## src/rtl/uart_rx_fifo_if.sv

```systemverilog
// ----------------------------------------------------------------------------
// uart_rx_fifo_if
//   Bundles the write, read, status and error signals of the UART receive
//   FIFO.
//
//   Modports
//     master : producer/consumer side. It drives wr_en, wr_data, rd_en and
//              clr_err, and observes everything else.
//     slave  : the FIFO itself.
//
//   Signals
//     wr_en / wr_data      byte strobe from the receiver (end-of-frame pulse)
//     rd_en                pop request from host/DMA
//     rd_data / rd_valid   read data and its qualifier
//     empty / full         occupancy boundaries
//     almost_full          count >= AFULL_LVL
//     count                occupancy, 0..DEPTH
//     overrun / underrun   sticky error flags
//     clr_err              synchronous clear of both error flags
//
//   DATA_W and ADDR_W must match the parameters of the attached FIFO.
// ----------------------------------------------------------------------------
interface uart_rx_fifo_if #(
   parameter int DATA_W = 8,
   parameter int ADDR_W = 4
);
   logic              wr_en;
   logic [DATA_W-1:0] wr_data;
   logic              rd_en;
   logic              clr_err;
   logic [DATA_W-1:0] rd_data;
   logic              rd_valid;
   logic              empty;
   logic              full;
   logic              almost_full;
   logic [ADDR_W:0]   count;
   logic              overrun;
   logic              underrun;

   modport master (
      output wr_en, wr_data, rd_en, clr_err,
      input  rd_data, rd_valid, empty, full, almost_full, count,
             overrun, underrun
   );

   modport slave (
      input  wr_en, wr_data, rd_en, clr_err,
      output rd_data, rd_valid, empty, full, almost_full, count,
             overrun, underrun
   );
endinterface

```

## src/rtl/uart_rx_fifo.sv

```systemverilog
// ----------------------------------------------------------------------------
// uart_rx_fifo
//   Receive-side byte buffer placed directly after the UART receiver. Each
//   byte is captured on the receiver's end-of-frame strobe. The FIFO holds up
//   to DEPTH bytes for the host/DMA side and reports occupancy, almost-full
//   and sticky overrun/underrun errors.
//
//   Ports
//     clk_r   receive-domain clock, rising edge
//     rst_n   asynchronous reset, active-low
//     bus     uart_rx_fifo_if.slave (write/read/status/error signals)
//
//   Build option
//     UART_RX_FIFO_FWFT_EN  defined   : first-word-fall-through. The head
//                                       word is always on rd_data, and
//                                       rd_valid = ~empty.
//                           undefined : standard mode. rd_data is registered
//                                       on a pop, and rd_valid pulses for
//                                       one cycle.
// ----------------------------------------------------------------------------
module uart_rx_fifo #(
   parameter int DATA_W    = 8,
   parameter int ADDR_W    = 4,
   parameter int DEPTH     = 16,   // must equal 2**ADDR_W
   parameter int AFULL_LVL = 12
) (
   input  logic            clk_r,
   input  logic            rst_n,
   uart_rx_fifo_if.slave   bus
);

   localparam logic [ADDR_W:0] DEPTH_C = (ADDR_W+1)'(DEPTH);
   localparam logic [ADDR_W:0] AFULL_C = (ADDR_W+1)'(AFULL_LVL);

   logic [DATA_W-1:0] mem [DEPTH];
   logic [ADDR_W-1:0] wr_ptr, rd_ptr;
   logic [ADDR_W:0]   count_q, count_nxt;
   logic              empty_q, full_q, afull_q;
   logic              overrun_q, underrun_q;
   logic              rd_acc, wr_acc;

   // When full, a write is still taken if a read frees a slot on the same
   // edge. When empty, a read is never taken, even if a write arrives.
   assign rd_acc = bus.rd_en & ~empty_q;
   assign wr_acc = bus.wr_en & (~full_q | rd_acc);

   // NOTE: every signal written in always_comb gets a default first, so no
   // path leaves it unassigned and no latch is inferred.
   always_comb begin
      count_nxt = count_q;
      case ({wr_acc, rd_acc})
         2'b10:   count_nxt = count_q + 1'b1;
         2'b01:   count_nxt = count_q - 1'b1;
         default: count_nxt = count_q;
      endcase
   end

   // NOTE: sequential state uses non-blocking assignments only, so every
   // register samples the values from before the edge.
   always_ff @(posedge clk_r or negedge rst_n) begin
      if (!rst_n) begin
         wr_ptr     <= '0;
         rd_ptr     <= '0;
         count_q    <= '0;
         empty_q    <= 1'b1;
         full_q     <= 1'b0;
         afull_q    <= 1'b0;
         overrun_q  <= 1'b0;
         underrun_q <= 1'b0;
      end else begin
         if (wr_acc) wr_ptr <= wr_ptr + 1'b1;   // wraps by natural overflow
         if (rd_acc) rd_ptr <= rd_ptr + 1'b1;
         count_q <= count_nxt;
         // Flags come from the next count, so they match count after the edge.
         empty_q <= (count_nxt == '0);
         full_q  <= (count_nxt == DEPTH_C);
         afull_q <= (count_nxt >= AFULL_C);
         // A new error event takes priority over a clear in the same cycle.
         if (bus.wr_en & ~wr_acc) overrun_q  <= 1'b1;
         else if (bus.clr_err)    overrun_q  <= 1'b0;
         if (bus.rd_en & empty_q) underrun_q <= 1'b1;
         else if (bus.clr_err)    underrun_q <= 1'b0;
      end
   end

   // NOTE: the storage array has no reset. Reset returns the pointers to 0,
   // which discards the contents, and this lets the array map to RAM.
   always_ff @(posedge clk_r) begin
      if (wr_acc) mem[wr_ptr] <= bus.wr_data;
   end

`ifdef UART_RX_FIFO_FWFT_EN
   // The head word is shown combinationally from the array.
   assign bus.rd_data  = mem[rd_ptr];
   assign bus.rd_valid = ~empty_q;
`else
   logic [DATA_W-1:0] rd_data_q;
   logic              rd_valid_q;

   // rd_data keeps the last popped word. rd_valid marks the cycle after a pop.
   always_ff @(posedge clk_r or negedge rst_n) begin
      if (!rst_n) begin
         rd_data_q  <= '0;
         rd_valid_q <= 1'b0;
      end else begin
         rd_valid_q <= rd_acc;
         if (rd_acc) rd_data_q <= mem[rd_ptr];
      end
   end

   assign bus.rd_data  = rd_data_q;
   assign bus.rd_valid = rd_valid_q;
`endif

   assign bus.empty       = empty_q;
   assign bus.full        = full_q;
   assign bus.almost_full = afull_q;
   assign bus.count       = count_q;
   assign bus.overrun     = overrun_q;
   assign bus.underrun    = underrun_q;

endmodule
```

## src/flat_wrapper.sv

```systemverilog
// flat-port wrapper written by rule: the top's interface ports become plain ports
module uart_rx_fifo_flat 
#(
   parameter int DATA_W    = 8,
   parameter int ADDR_W    = 4,
   parameter int DEPTH     = 16,                          
   parameter int AFULL_LVL = 12
)
  (clk_r, rst_n, bus_wr_en, bus_wr_data, bus_rd_en, bus_clr_err, bus_rd_data, bus_rd_valid, bus_empty, bus_full, bus_almost_full, bus_count, bus_overrun, bus_underrun);
  uart_rx_fifo_if #(.DATA_W(DATA_W), .ADDR_W(ADDR_W)) bus_i ();
  input  logic clk_r;
  input  logic rst_n;
  input wire logic [$bits(bus_i.wr_en)-1:0] bus_wr_en;
  input wire logic [$bits(bus_i.wr_data)-1:0] bus_wr_data;
  input wire logic [$bits(bus_i.rd_en)-1:0] bus_rd_en;
  input wire logic [$bits(bus_i.clr_err)-1:0] bus_clr_err;
  output wire logic [$bits(bus_i.rd_data)-1:0] bus_rd_data;
  output wire logic [$bits(bus_i.rd_valid)-1:0] bus_rd_valid;
  output wire logic [$bits(bus_i.empty)-1:0] bus_empty;
  output wire logic [$bits(bus_i.full)-1:0] bus_full;
  output wire logic [$bits(bus_i.almost_full)-1:0] bus_almost_full;
  output wire logic [$bits(bus_i.count)-1:0] bus_count;
  output wire logic [$bits(bus_i.overrun)-1:0] bus_overrun;
  output wire logic [$bits(bus_i.underrun)-1:0] bus_underrun;
  assign bus_i.wr_en = bus_wr_en;
  assign bus_i.wr_data = bus_wr_data;
  assign bus_i.rd_en = bus_rd_en;
  assign bus_i.clr_err = bus_clr_err;
  assign bus_rd_data = bus_i.rd_data;
  assign bus_rd_valid = bus_i.rd_valid;
  assign bus_empty = bus_i.empty;
  assign bus_full = bus_i.full;
  assign bus_almost_full = bus_i.almost_full;
  assign bus_count = bus_i.count;
  assign bus_overrun = bus_i.overrun;
  assign bus_underrun = bus_i.underrun;
  uart_rx_fifo #(.DATA_W(DATA_W), .ADDR_W(ADDR_W), .DEPTH(DEPTH), .AFULL_LVL(AFULL_LVL)) u_core (.clk_r(clk_r), .rst_n(rst_n), .bus(bus_i));
endmodule
```

## config.mk

```make
export PLATFORM = ihp-sg13g2
export DESIGN_NAME = uart_rx_fifo_flat
export DESIGN_NICKNAME = d
export VERILOG_FILES = /design/src/rtl/uart_rx_fifo_if.sv /design/src/rtl/uart_rx_fifo.sv /design/src/flat_wrapper.sv
export SDC_FILE = /design/constraint.sdc
export NUM_CORES = 1
export LEC_CHECK = 0
export ABC_AREA = 1
export BUFFER_PORTS_ARGS = -buffer_cell sg13g2_buf_2
export CAP_MARGIN = 20
export CORE_MARGIN = 20
export CORE_UTILIZATION = 25
export DETAILED_ROUTE_END_ITERATION = 7
export PLACE_DENSITY = 0.47
export SYNTH_ARGS = -nofsm -noshare
export SYNTH_HDL_FRONTEND = slang
export SYNTH_SLANG_ARGS = --single-unit
```

## constraint.sdc

```tcl
create_clock -name clk_r -period 1.4 [get_ports clk_r]
set_input_delay 0.28 -clock clk_r [delete_from_list [all_inputs] [get_ports clk_r]]
set_output_delay 0.28 -clock clk_r [all_outputs]
set_load 0.02 [all_outputs]
```

## ihp-sg13g2_excerpts/config.mk

```make
# Excerpt of ihp-sg13g2/config.mk
# A value set with ?= is a default, which the design's own settings replace.
export DONT_USE_CELLS += \
sg13g2_lgcp_1 \
sg13g2_sighold \
sg13g2_slgcp_1 \
sg13g2_dfrbp_2
export IO_PLACER_V ?= Metal2
export IO_PLACER_H ?= Metal3
export MIN_ROUTING_LAYER    ?= Metal2
export MAX_ROUTING_LAYER    ?= Metal5
```

## ihp-sg13g2_excerpts/tech.lef

```lef
# Excerpt of ihp-sg13g2/lef/sg13g2_tech.lef
LAYER Metal1
  TYPE ROUTING ;
  DIRECTION HORIZONTAL ;
  PITCH 0.42 ;
  WIDTH 0.16 ;
END Metal1
LAYER Metal2
  TYPE ROUTING ;
  DIRECTION VERTICAL ;
  PITCH 0.48 ;
  WIDTH 0.20 ;
END Metal2
LAYER Metal3
  TYPE ROUTING ;
  DIRECTION HORIZONTAL ;
  PITCH 0.42 ;
  WIDTH 0.20 ;
END Metal3
LAYER Metal4
  TYPE ROUTING ;
  DIRECTION VERTICAL ;
  PITCH 0.48 ;
  WIDTH 0.20 ;
END Metal4
LAYER Metal5
  TYPE ROUTING ;
  DIRECTION HORIZONTAL ;
  PITCH 0.42 ;
  WIDTH 0.20 ;
END Metal5
# Excerpt of ihp-sg13g2/lef/sg13g2_stdcell.lef
SITE CoreSite
  CLASS CORE ;
  SIZE 0.48 BY 3.78 ;
END CoreSite
```

## ihp-sg13g2_excerpts/setRC.tcl

```tcl
# Excerpt of ihp-sg13g2/setRC.tcl
# kohm/um and pF/um, for estimates until the routed wires are extracted.
set_layer_rc -layer Metal2 -resistance 2.53519E-03 -capacitance 1.69121E-04
set_layer_rc -layer Metal3 -resistance 1.54329E-03 -capacitance 1.82832E-04
set_layer_rc -layer Metal4 -resistance 6.31424E-04 -capacitance 1.66454E-04
set_layer_rc -layer Metal5 -resistance 6.84051E-04 -capacitance 8.57431E-05
set_wire_rc -signal -resistance 2.07259E-03 -capacitance 1.73072E-04
set_wire_rc -clock -resistance 2.48603E-03 -capacitance 1.44812E-04
```

## ihp-sg13g2_excerpts/cells.lib

```liberty
/* Excerpt of the cell library that the flow read, with its values unchanged. It holds, for a
   selection of cell families, the type with the most total area after synthesis (run 1). Some cells
   of the worst setup path after synthesis (run 1) are included. Some of that path's arcs have their
   delay table, with only the index points near the path's slews and loads. Of an arc's conditions,
   only those that set its delay on the path are kept. Other cells, attributes and tables are
   omitted. */
/* ihp-sg13g2/lib/sg13g2_stdcell_typ_1p20V_25C.lib */
library (sg13g2_stdcell_typ_1p20V_25C) {
  delay_model : table_lookup;
  capacitive_load_unit (1,pf);
  leakage_power_unit : "1pW";
  time_unit : "1ns";
  voltage_unit : "1V";
  input_threshold_pct_fall : 50;
  input_threshold_pct_rise : 50;
  nom_temperature : 25;
  nom_voltage : 1.2;
  output_threshold_pct_fall : 50;
  output_threshold_pct_rise : 50;
  slew_lower_threshold_pct_fall : 20;
  slew_lower_threshold_pct_rise : 20;
  slew_upper_threshold_pct_fall : 80;
  slew_upper_threshold_pct_rise : 80;
  operating_conditions (sg13g2_stdcell_typ_1p20V_25C) {
    process : 1;
    temperature : 25;
    voltage : 1.2;
  }
  lu_table_template (TIMING_DELAY_7x7ds1) {
    variable_1 : input_net_transition;
    variable_2 : total_output_net_capacitance;
  }
  cell (sg13g2_a21oi_1) {
    area : 9.072;
    cell_leakage_power : 114.477;
    pin (Y) {
      direction : "output";
      function : "!((A1*A2)+B1)";
      max_capacitance : 0.3;
    }
    pin (A1) {
      direction : "input";
      capacitance : 0.00301392;
    }
    pin (A2) {
      direction : "input";
      capacitance : 0.00304949;
    }
    pin (B1) {
      direction : "input";
      capacitance : 0.00287829;
    }
  }
  cell (sg13g2_a21oi_2) {
    area : 14.5152;
    pin (Y) {
      direction : "output";
      function : "!((A1*A2)+B1)";
      max_capacitance : 0.6;
      timing () {
        related_pin : "A1";
        timing_sense : negative_unate;
        timing_type : combinational;
        cell_rise (TIMING_DELAY_7x7ds1) {
          index_1 ("0.0186, 0.0966");
          index_2 ("0.001, 0.0468, 0.078");
          values ( \
            "0.0426892, 0.17852, 0.269002", \
            "0.0672979, 0.210893, 0.301835" \
          );
        }
      }
    }
    pin (A1) {
      direction : "input";
      capacitance : 0.00581304;
    }
    pin (A2) {
      direction : "input";
      capacitance : 0.00608028;
    }
    pin (B1) {
      direction : "input";
      capacitance : 0.00564011;
    }
  }
  cell (sg13g2_buf_4) {
    area : 14.5152;
    cell_leakage_power : 337.354;
    pin (X) {
      direction : "output";
      function : "A";
      max_capacitance : 1.2;
    }
    pin (A) {
      direction : "input";
      capacitance : 0.00370215;
    }
  }
  cell (sg13g2_buf_8) {
    area : 23.5872;
    pin (X) {
      direction : "output";
      function : "A";
      max_capacitance : 2.4;
      timing () {
        related_pin : "A";
        timing_sense : positive_unate;
        timing_type : combinational;
        cell_fall (TIMING_DELAY_7x7ds1) {
          index_1 ("0.0186, 0.0966, 0.174, 0.3294");
          index_2 ("0.001, 0.1872");
          values ( \
            "0.0630408, 0.128584", \
            "0.100198, 0.166951", \
            "0.124937, 0.193854", \
            "0.160674, 0.234479" \
          );
        }
      }
    }
    pin (A) {
      direction : "input";
      capacitance : 0.00856578;
    }
  }
  cell (sg13g2_dfrbpq_1) {
    area : 48.9888;
    cell_leakage_power : 510.516;
    pin (Q) {
      direction : "output";
      function : "IQ";
      max_capacitance : 0.3;
    }
    pin (CLK) {
      direction : "input";
      capacitance : 0.00276968;
    }
    pin (D) {
      direction : "input";
      capacitance : 0.00141962;
    }
    pin (RESET_B) {
      direction : "input";
      capacitance : 0.00508666;
    }
    ff (IQ,IQN) {
      clear : "RESET_B'";
      clocked_on : "CLK";
      next_state : "D";
    }
  }
  cell (sg13g2_inv_4) {
    area : 10.8864;
    pin (Y) {
      direction : "output";
      function : "!(A)";
      max_capacitance : 1.2;
      timing () {
        related_pin : "A";
        timing_sense : negative_unate;
        timing_type : combinational;
        cell_fall (TIMING_DELAY_7x7ds1) {
          index_1 ("0.0966, 0.174");
          index_2 ("0.001, 0.0936");
          values ( \
            "0.0319803, 0.117677", \
            "0.0399339, 0.151627" \
          );
        }
      }
    }
    pin (A) {
      direction : "input";
      capacitance : 0.0112211;
    }
  }
  cell (sg13g2_nand2_1) {
    area : 7.2576;
    cell_leakage_power : 81.2456;
    pin (Y) {
      direction : "output";
      function : "!(A*B)";
      max_capacitance : 0.3;
      timing () {
        related_pin : "A";
        timing_sense : negative_unate;
        timing_type : combinational;
        cell_rise (TIMING_DELAY_7x7ds1) {
          index_1 ("0.0186, 0.0966, 0.174");
          index_2 ("0.001, 0.0234, 0.039");
          values ( \
            "0.022718, 0.0868603, 0.130096", \
            "0.0437056, 0.129513, 0.174291", \
            "0.0541793, 0.163308, 0.213434" \
          );
        }
      }
    }
    pin (A) {
      direction : "input";
      capacitance : 0.00288593;
    }
    pin (B) {
      direction : "input";
      capacitance : 0.00297812;
    }
  }
  cell (sg13g2_nand2_2) {
    area : 10.8864;
    pin (Y) {
      direction : "output";
      function : "!(A*B)";
      max_capacitance : 0.6;
      timing () {
        related_pin : "A";
        timing_sense : negative_unate;
        timing_type : combinational;
        cell_fall (TIMING_DELAY_7x7ds1) {
          index_1 ("0.0186, 0.0966, 0.174, 0.3294");
          index_2 ("0.001, 0.0468");
          values ( \
            "0.027759, 0.128487", \
            "0.0486642, 0.169885", \
            "0.0604594, 0.205843", \
            "0.0763355, 0.262417" \
          );
        }
      }
    }
    pin (A) {
      direction : "input";
      capacitance : 0.00559162;
    }
    pin (B) {
      direction : "input";
      capacitance : 0.00571313;
    }
  }
  cell (sg13g2_nor3_2) {
    area : 16.3296;
    pin (Y) {
      direction : "output";
      function : "!(A+B+C)";
      max_capacitance : 0.6;
      timing () {
        related_pin : "C";
        timing_sense : negative_unate;
        timing_type : combinational;
        cell_rise (TIMING_DELAY_7x7ds1) {
          index_1 ("0.0186, 0.0966, 0.174");
          index_2 ("0.001, 0.0468");
          values ( \
            "0.0462979, 0.253526", \
            "0.0695274, 0.282839", \
            "0.0837911, 0.313448" \
          );
        }
      }
    }
    pin (A) {
      direction : "input";
      capacitance : 0.00575969;
    }
    pin (B) {
      direction : "input";
      capacitance : 0.0057518;
    }
    pin (C) {
      direction : "input";
      capacitance : 0.00557185;
    }
  }
  cell (sg13g2_o21ai_1) {
    area : 9.072;
    cell_leakage_power : 126.64;
    pin (Y) {
      direction : "output";
      function : "!((A1+A2)*B1)";
      max_capacitance : 0.3;
      timing () {
        related_pin : "B1";
        timing_sense : negative_unate;
        timing_type : combinational;
        when : "(!A1 * A2)";
        cell_fall (TIMING_DELAY_7x7ds1) {
          index_1 ("0.0186, 0.0966");
          index_2 ("0.001, 0.0234");
          values ( \
            "0.0305325, 0.125421", \
            "0.0513187, 0.164905" \
          );
        }
      }
    }
    pin (A1) {
      direction : "input";
      capacitance : 0.00337155;
    }
    pin (A2) {
      direction : "input";
      capacitance : 0.0033406;
    }
    pin (B1) {
      direction : "input";
      capacitance : 0.00320963;
    }
  }
}
```

## The excerpt's cells in the synthesized netlist (run 1)

Instances and area:

| library cell | count | area of all instances (um^2) |
|---|---|---|
| dfrbpq_1 | 155 | 7593.3 |
| o21ai_1 | 151 | 1369.9 |
| nand2_1 | 174 | 1262.8 |
| a21oi_1 | 28 | 254.0 |
| buf_4 | 15 | 217.7 |
| nand2_2 | 20 | 217.7 |
| nor3_2 | 6 | 98.0 |
| buf_8 | 2 | 47.2 |
| a21oi_2 | 1 | 14.5 |
| inv_4 | 1 | 10.9 |
| other types (15) | 243 | 2117.0 |
| total | 796 | 13203.0 |

## Worst setup path after synthesis (run 1), arc by arc

No wires, ideal clock.

| start of the path | value |
|---|---|
| kind | input-to-reg |
| input arrival | 0.2800 ns |

Arc by arc:

| library cell | pins | edge in and out | input transition (ns) | fanout | load (pF) | cell delay (ns) | arrival at the output (ns) |
|---|---|---|---|---|---|---|---|
| nand2_2 | A -> Y | rise -> fall | 0.0000 | 4 | 0.0253 | 0.0737 | 0.3537 |
| a21oi_2 | A1 -> Y | fall -> rise | 0.0869 | 6 | 0.0312 | 0.1581 | 0.5118 |
| inv_4 | A -> Y | rise -> fall | 0.1557 | 4 | 0.0216 | 0.0615 | 0.5734 |
| nor3_2 | C -> Y | fall -> rise | 0.0444 | 4 | 0.0227 | 0.1533 | 0.7266 |
| nand2_2 | A -> Y | rise -> fall | 0.1782 | 8 | 0.0283 | 0.1483 | 0.8750 |
| buf_8 | A -> X | fall -> fall | 0.1182 | 10 | 0.0312 | 0.1180 | 0.9930 |
| nand2_1 | A -> Y | fall -> rise | 0.0307 | 1 | 0.0033 | 0.0329 | 1.0259 |
| o21ai_1 | B1 -> Y | rise -> fall | 0.0288 | 1 | 0.0014 | 0.0351 | 1.0610 |

| at the end point | value |
|---|---|
| arrival time | 1.0610 ns |
| required time | 1.2736 ns |
| path slack | 0.2126 ns |

==> metrics.csv, run 1 <==
metric;value;unit
antenna_found_initial;0;
cts_buffer_depth;3;
skew;0.0164;ns
p_total;19700;uW
drc_errors;0;
hold_path.class;input pin to register;
yosysMostFrequentCell;nand2_1;
ir_drop;24.3;mV
yosys_warnings;1;
max_cap_viol_count;0;
yosysTopAreaCell;dfrbpq_1;
clk_pin_slew;0.03;ns
syn2layout_area_growth;26.3;%
power.density;1180;nW/um2
track_usage;5.56;%
period_minus_slack;1.29;ns
place_ws;-0.00981;ns
drtPass1Iterations;4;
hold_buffers;0;
synth_area_leaders;dfrbpq_1 (58%), o21ai_1 (10%), nand2_1 (9.6%), nand3_1 (4.7%), nand2b_1 (3.2%);
die_w;270;um
place_congestion;0.464;
required;1.65;ns
cp_max_fo;8;
clock_sinks;155;
drv_fanout;1;
num_io_pins;32;
post-route-period-util;92.5;%
cts_made_buffers;49;
final_antenna_net_count;0;
grt_start_max_net_pins;17;
ys_types;25;
final_design_area_no_fill;16700;um2
clk_latency;0.38;ns
die-area;72800;um2
vias_per_cell;5.57;
setup_viol;0;
drt-total-wl;29800;um
dr_total_vias;6032;
grt_pass1_vias;6436;
end_kind;register;
finalMaxSlewViolations;0;
syn-cell-area;13200;um2
overflow;0;
fp.dieH;270;um
rsz0062_at_grt;no;
critPathLaunchType;register;
timing.final.ws_setup;0.105;ns
ys_ff_latch;155;
max_freq;772;MHz
ys_seq_area_share;57.5;%
start_util;25.4;%
cp.arrival;1.55;ns
violations;max-fanout violations;
n_tap_cell;0;
htreeDepth;5;
leakagePower;2.29;uW
wl_per_cell;27.6;um
io_buffers;31;
grt_pass1_wl;45500;um
slew_headroom;88.6;%
netlist_instances;796;
coreArea;52000;um2
dpl.hpwl;23000;um
final_nets;1092;
hold_viol;0;
synth_top_cell_area_share;57.5;%
drt_iter0_markers;238;
syn_avg_cell_area;16.6;um2
nFillCells;3469;
status;finished, violations left;
place_area;15100;um2
synthTopCellsByCount;nand2_1 (174), dfrbpq_1 (155), o21ai_1 (151);
worstMarginPinSlew;0.285;ns
root_buffer;buf_8;
tritoncts;built;
rows;60;
synth_top_flop_cell;dfrbpq_1;
diodes;0;
critPathKind;register to register;
drive_above_1_share;15.2;%
==> state kept, by name (all words and copies together), names as in the netlist, 4 cells and up <==
signal,count
u_core.mem,128
u_core.bus.rd_data,8
u_core.bus.count,5
u_core.rd_ptr,4
u_core.wr_ptr,4
==> layer usage <==
layer | vias to the layer above | global-route usage, % | wire length, um
Metal5 | - | 0 | 20
Metal4 | 2 | 0 | 290
Metal3 | 51 | 9.40 | 13700
Metal2 | 2734 | 13.2 | 15800
Metal1 | 3245 | - | -
==> cells in the final DEF (no fill, tap or decap), types with 2 or more instances in the layout <==
cell,synthesis,final
nand2_1,174,174
dfrbpq_1,155,155
o21ai_1,151,151
tiehi,1,128
buf_1,26,69
nand3_1,68,68
buf_2,4,54
nand2b_1,46,46
buf_8,2,43
inv_1,34,38
nor2_1,27,27
a21oi_1,28,27
nand2_2,20,20
buf_4,15,19
buf_16,0,16
a22oi_1,10,10
a221oi_1,9,9
xnor2_1,8,8
nor3_2,6,6
a21o_1,5,5
nor3_1,2,2
a21oi_2,1,2
inv_2,1,2
==> cells by family (layout without fill, tap and decap cells) <==
| group | count (synthesis) | count (layout) | synth area share, % |
|---|---|---|---|
| AO/OA/AOI/OAI | 204 | 204 | 14.7 |
| XOR/XNOR | 8 | 8 | 0.880 |
| buffers and inverters | 83 | 242 | 5.25 |
| flip-flops | 155 | 155 | 57.5 |
| other | 1 | 128 | 0.0550 |
| AND/OR/NAND/NOR | 345 | 345 | 21.6 |
==> final cells by class <==
type / instances / area [um2] / share of cell area (%)
clock buffers: 49 / 1500 / 9.02
clock inverters: 5 / 27.2 / 0.163
inverters: 36 / 205 / 1.23
multi-input cells: 557 / 4920 / 29.5
flip-flops and latches: 155 / 7590 / 45.5
tie cells: 128 / 929 / 5.57
repair buffers: 152 / 1500 / 9.01
==> power by group <==
part	internal, uW	switching (uW)	total (uW)
Sequential	8770	787	9560
Clock	3400	1540	4940
Combinational	2140	3040	5180
Total	14300	5360	19700
==> timing repair <==
item | in CTS | in global routing
endpoints found under the setup margin | 0 | 5
setup buffers | 0 | 2
gates resized for setup | 0 | 4
==> metrics by stage <==
| stage | TNS (ns) | util (%) | hold slack (ns) | cells |
|---|---|---|---|---|
| floorplan | 0 | - | 0.266 | 923 |
| global placement | -0.0457 | 29.0 | 0.276 | 1026 |
| detailed placement | -0.0120 | 29.0 | 0.280 | 1026 |
| CTS | 0 | 31.9 | 0.0372 | 1080 |
| global route | 0 | 32.0 | 0.0175 | 1082 |
| finish | 0 | 32.0 | 0.0578 | 1082 |
==> path summary, 6_finish.rpt <==
check	start	end	slack [ns]	depth (start not counted)
setup / recovery	u_core.rd_ptr[1]	u_core.bus.rd_data[4]	0.11	9
hold / removal	bus_clr_err	u_core.bus.underrun	0.06	2
setup reg to reg	u_core.rd_ptr[1]	u_core.bus.rd_data[4]	0.11	9
hold reg to reg	u_core.bus.overrun	u_core.bus.overrun	0.29	2
max in group asynchronous	rst_n	u_core.bus.rd_data[6]	0.89	2
min in group asynchronous	rst_n	u_core.bus.rd_data[2]	0.16	1
==> worst max-delay path, cell delays in order (launching register included) <==
cell and delay [ns]:
dfrbpq_1 0.21, inv_1 0.06, nor2_1 0.12, buf_8 0.13, buf_8 0.09, a21oi_1 0.08, nand3_1 0.08, nand3_1 0.16
a21oi_2 0.14, a21o_1 0.10
Note: power is estimated with default switching activity, not from simulation.
==> run 2, diff against run 1 <==
==> constraint.sdc (replaced) <==
create_clock -name clk_r -period 1.5 [get_ports clk_r]
set_input_delay 0.3 -clock clk_r [delete_from_list [all_inputs] [get_ports clk_r]]
set_output_delay 0.3 -clock clk_r [all_outputs]
set_load 0.02 [all_outputs]
==> run 2 against run 1 <==
Net effect: the flow still finishes with violations (max-fanout violations); wire length is 3.7% lower; clock power down 6.9%; flip-flop and latch count stayed put; clock skew fell by 0.011 ns; combinational power decreased by 10%; critical endpoint unchanged; largest power group unchanged; highest routed layer is now Metal4.
==> metrics.csv, run 2 (synthesized netlist as in run 1, its figures left out) <==
metric;value;unit;change
die_w;270;um;unchanged
num_io_pins;32;;unchanged
clock_sinks;155;;unchanged
top_register;u_core.mem;;
rsz0062_at_grt;no;;
coreArea;52000;um2;unchanged
largest_register_ffs;128;;unchanged
clk_pin_slew;0.03;ns;about the same
finalMaxSlewViolations;0;;unchanged
slew_headroom;85.8;%;-2.9 points
n_tap_cell;0;;unchanged
final_antenna_net_count;0;;unchanged
drtPass1Iterations;4;;unchanged
root_buffer;buf_8;;
hold_buffers;0;;unchanged
start_util;25.4;%;unchanged
ir_drop;33.4;mV;+38%
critPathLaunchType;register;;
leakagePower;2.30;uW;+0.36%
drv_fanout;1;;unchanged
tritoncts;built;;
post-route-period-util;89.5;%;-3.0 points
grt_pass1_vias;6317;;-1.8%
antenna_found_initial;0;;unchanged
grt_pass1_wl;42900;um;-5.6%
skew;0.00526;ns;-0.0111 ns
violations;max-fanout violations;;
drt_iter0_markers;234;;-1.7%
cts_buffer_depth;3;;unchanged
dr_total_vias;5980;;-0.86%
clk_latency;0.37;ns;about the same
drc_errors;0;;unchanged
nFillCells;3497;;+0.81%
syn2layout_area_growth;24.3;%;
rows;60;;unchanged
grt_start_max_net_pins;17;;unchanged
final_common_cell;nand2_1;;
wl_per_cell;26.9;um;-2.6%
fp.dieH;270;um;unchanged
setup_tns;0;ns;unchanged
htreeDepth;5;;unchanged
drive_above_1_share;14.2;%;-1.0 points
drt-total-wl;28700;um;-3.7%
final_cell_mix;nand2_1 (174), dfrbpq_1 (154), o21ai_1 (151);;
max_freq;745;MHz;-3.5%
worstMarginPinSlew;0.357;ns;+0.0717 ns
required;1.75;ns;+0.10 ns
hold_viol;0;;unchanged
cts_made_buffers;49;;unchanged
max_cap_viol_count;0;;unchanged
critPathKind;register to register;;
r2r_cells;8;;-1
io_buffers;31;;unchanged
diodes;0;;unchanged
cp.arrival;1.60;ns;+0.05 ns
power.density;1100;nW/um2;-6.5%
fin_util;31.5;%;-0.50 points
period_minus_slack;1.34;ns;+0.0471 ns
hold_path.class;input pin to register;;
final_nets;1080;;-1.1%
track_usage;5.21;%;-0.35 points
place_congestion;0.472;;+1.8%
setup_viol;0;;unchanged
cts_setup_buffers;0;;unchanged
whs_path_depth;2;;unchanged
status;finished, violations left;;
vias_per_cell;5.59;;+0.25%
cp_max_fo;7;;-1
dpl.hpwl;21700;um;-5.4%
die-area;72800;um2;unchanged
overflow;0;;unchanged
end_kind;register;;
[run 2: final timing paths]
| path | end | start | slack, ns |
|---|---|---|---|
| max | u_core.bus.rd_data[4] | u_core.rd_ptr[1] | 0.16 |
| max in group asynchronous | u_core.rd_ptr[2] | rst_n | 1.02 |
| max reg2reg | u_core.bus.rd_data[4] | u_core.rd_ptr[1] | 0.16 |
| min reg2reg | u_core.mem[12][3] | u_core.mem[12][3] | 0.29 |
| min | u_core.bus.underrun | bus_clr_err | 0.08 |
| min in group asynchronous | u_core.bus.count[0] | rst_n | 0.18 |
[run 2: timing repair]
item	in CTS	in global routing
setup endpoints to repair	0	7
gates resized for setup	0	4
hold endpoints to repair	0	0
[run 2: critical path: stages, from the launching register on]
cell and delay [ns]:
dfrbpq_1 0.22, inv_1 0.06, buf_2 0.12, buf_1 0.19, nand3_1 0.12, nand3_1 0.07, nand3_1 0.14, a21oi_1 0.19
a21o_1 0.11
[run 2: final cells by class]
class                      instances  area [um2]  share of cell area [%]
sequential                       155        7600                    46.3
clock inverter                     5        27.2                   0.166
timing repair buffer             140        1240                    7.58
tie                              128         929                    5.66
multi-input combinational        557        4910                    29.9
inverter                          36         205                    1.25
clock buffer                      49        1500                    9.16
[run 2: power breakdown]
part | internal [uW] | switching (uW)
Combinational | 1830 | 2810
Clock | 3170 | 1430
Sequential | 8190 | 679
[run 2: metal layers]
layer	GRT usage [%]	up-vias	routed length, um
Metal5	0	-	0
Metal4	0.0772	0	424
Metal3	9.24	49	13600
Metal2	11.7	2712	14700
Metal1	-	3219	-
[run 2: stage by stage]
| step | hold slack (ns) | power, uW | std cells | instance area [um2] | setup slack [ns] |
|---|---|---|---|---|---|
| finish | 0.0849 | 18100 | 1070 | 16400 | 0.158 |
| global route | 0.0578 | 19100 | 1070 | 16400 | 0.0188 |
| CTS | 0.0576 | 18200 | 1070 | 16400 | 0.0395 |
| detailed placement | 0.279 | 13600 | 1016 | 14900 | 0.0501 |
| global placement | 0.276 | 13600 | 1016 | 14900 | 0.0599 |
| floorplan | 0.266 | 11700 | 923 | 14100 | 0.293 |
==> run 3, diff against run 2 <==
--- a/config.mk
+++ b/config.mk
@@ -6,12 +6,12 @@
 export NUM_CORES = 1
 export LEC_CHECK = 0
 export ABC_AREA = 1
-export BUFFER_PORTS_ARGS = -buffer_cell sg13g2_buf_2
 export CAP_MARGIN = 20
 export CORE_MARGIN = 20
 export CORE_UTILIZATION = 25
 export DETAILED_ROUTE_END_ITERATION = 7
-export PLACE_DENSITY = 0.47
+export DONT_BUFFER_PORTS = 1
+export PLACE_DENSITY = 0.46
 export SYNTH_ARGS = -nofsm -noshare
 export SYNTH_HDL_FRONTEND = slang
 export SYNTH_SLANG_ARGS = --single-unit
==> run 3 against run 2 <==
Net effect: the run still ends with max-fanout violations unresolved; combinational power decreased by 6.5%; flip-flop and latch count unchanged; maximum frequency decreased by 2.2%.
==> metrics.csv, run 3 (synthesized netlist as in run 1, its figures left out) <==
metric;value;unit;change
status;finished, violations left;;
violations;max-fanout violations;;
overflow;0;;unchanged
die_w;270;um;unchanged
final_antenna_net_count;0;;unchanged
leakagePower;2.32;uW;+0.73%
crit_chain;inv_1 -> nor2_1 -> buf_2 -> buf_1 -> a21oi_1 -> nand3_1 -> nand3_1 -> a21oi_1 -> a21o_1;;
required;1.75;ns;about the same
grt_pass1_wl;43500;um;+1.3%
drt-total-wl;28900;um;+0.53%
rsz0062_at_grt;no;;
top_register;u_core.mem;;
crit_family;buffers and inverters;;
critPathKind;register to register;;
drt_iter0_markers;228;;-2.6%
n_tap_cell;0;;unchanged
drv_fanout;1;;unchanged
pwr-share-seq;50.1;%;+1.1 points
end_kind;register;;
cp_slowest_cell;dfrbpq_1;;
final_common_cell;nand2_1;;
post-route-period-util;91.5;%;+2.0 points
switchingPower;4920;uW;about the same
max_cap_viol_count;0;;unchanged
clock_sinks;155;;unchanged
rows;60;;unchanged
place_congestion;0.466;;-1.4%
fin_util;31.0;%;-0.56 points
setup_tns;0;ns;unchanged
dpl.hpwl;21800;um;+0.35%
p_int;13000;uW;-1.2%
start_util;25.4;%;unchanged
htreeDepth;5;;unchanged
hold_path.class;input pin to asynchronous set/reset pin;;
final_cell_mix;nand2_1 (174), dfrbpq_1 (154), o21ai_1 (151);;
max_freq;729;MHz;-2.2%
largest_register_ffs;128;;unchanged
diodes;0;;unchanged
hold_viol;0;;unchanged
cp.arrival;1.63;ns;+0.03 ns
critPathLaunchType;register;;
cp_max_fo;7;;unchanged
antenna_found_initial;0;;unchanged
clk_pin_slew;0.03;ns;about the same
syn2layout_area_growth;22.1;%;
tritoncts;built;;
coreArea;52000;um2;unchanged
grt_pass1_vias;6256;;-0.97%
critPathMaxStageDelay;0.22;ns;about the same
p_clk_share;25.7;%;+0.3 points
nFillCells;3492;;-0.14%
worstMarginPinSlew;0.320;ns;-0.0366 ns
io_buffers;0;;-100%
die-area;72800;um2;unchanged
num_io_pins;32;;unchanged
skew;0.00530;ns;+0.0000433 ns
wl_per_cell;27.8;um;+3.6%
fp.dieH;270;um;unchanged
combPwrFrac;24.2;%;-1.4 points
cts_buffer_depth;3;;unchanged
cts_made_buffers;49;;unchanged
drive_above_1_share;11.5;%;-2.7 points
track_usage;5.29;%;+0.088 points
drc_errors;0;;unchanged
root_buffer;buf_8;;
final_nets;1048;;-3.0%
power.density;1110;nW/um2;+0.94%
dr_total_vias;5878;;-1.7%
ir_drop;26.4;mV;-21%
drtPass1Iterations;4;;unchanged
vias_per_cell;5.66;;+1.3%
slew_headroom;87.2;%;+1.5 points
clk_latency;0.37;ns;about the same
crit_buf_inv;3;;unchanged
setup_viol;0;;unchanged
grt_start_max_net_pins;28;;+11
finalMaxSlewViolations;0;;unchanged
period_minus_slack;1.37;ns;+0.0303 ns
p_sw_share;27.4;%;+0.24 points
run 3: cell types whose count changed in the layout (fill, tap and decap cells not counted), sizes merged:
cell         before  now
buf             189  154
dlygate4sd3       0    3
run 3: worst register-to-register path: cells and delay by family (launching register included):
kind | cells | stage delay, ns
simple gates | 3 | 0.34
flops | 1 | 0.22
buf+inv | 3 | 0.38
compound gates | 3 | 0.32
run 3: worst paths after layout:
kind | from | end | slack [ns] | depth (start not counted)
max | u_core.rd_ptr[1] | u_core.bus.rd_data[1] | 0.13 | 9
min | rst_n | u_core.bus.overrun | 0.03 | 0
max reg2reg | u_core.rd_ptr[1] | u_core.bus.rd_data[1] | 0.13 | 9
min reg2reg | u_core.mem[13][7] | u_core.mem[13][7] | 0.28 | 2
max in group asynchronous | rst_n | u_core.bus.underrun | 0.95 | 1
min in group clk_r | bus_rd_en | u_core.bus.underrun | 0.06 | 2
run 3: power by group through the flow:
stage               Clock (uW)  Sequential [uW]  Combinational [uW]
finish                    4610             9000                4340
global route              4870             9170                4920
CTS                       4670             9040                4330
detailed placement           0             9070                4300
global placement             0             9080                4280
floorplan                    0             8780                2940
run 3: cell type report:
class                           instances  area, um2  area share, %
Sequential cell                       155       7600           47.1
Multi-Input combinational cell        557       4920           30.5
Clock buffer                           49       1500           9.33
Timing Repair Buffer                  108        942           5.84
Tie cell                              128        929           5.76
Inverter                               36        205           1.27
Clock inverter                          5       27.2          0.169
run 3: metal layers:
layer   GRT usage [%]  wire length (um)
Metal4              0               235
Metal3           9.22             13700
Metal5              0                 0
Metal2           12.3             14900
run 3: repair_timing:
action	CTS	global route
setup buffers	0	0
endpoints found under the hold margin	2	4
hold buffers	1	2
resized for setup	0	8
endpoints found under the setup margin	0	5
run 3: through the flow:
stage               setup slack (ns)  instance area, um2  hold WS, ns  std cells  total power (uW)
global placement               0.126               14500        0.274        981             13400
finish                         0.128               16100       0.0265       1038             18000
floorplan                      0.293               14100        0.266        923             11700
global route                 0.00182               16100     -0.00725       1038             19000
detailed placement             0.100               14500        0.279        981             13400
CTS                           0.0895               16100      0.00564       1036             18000
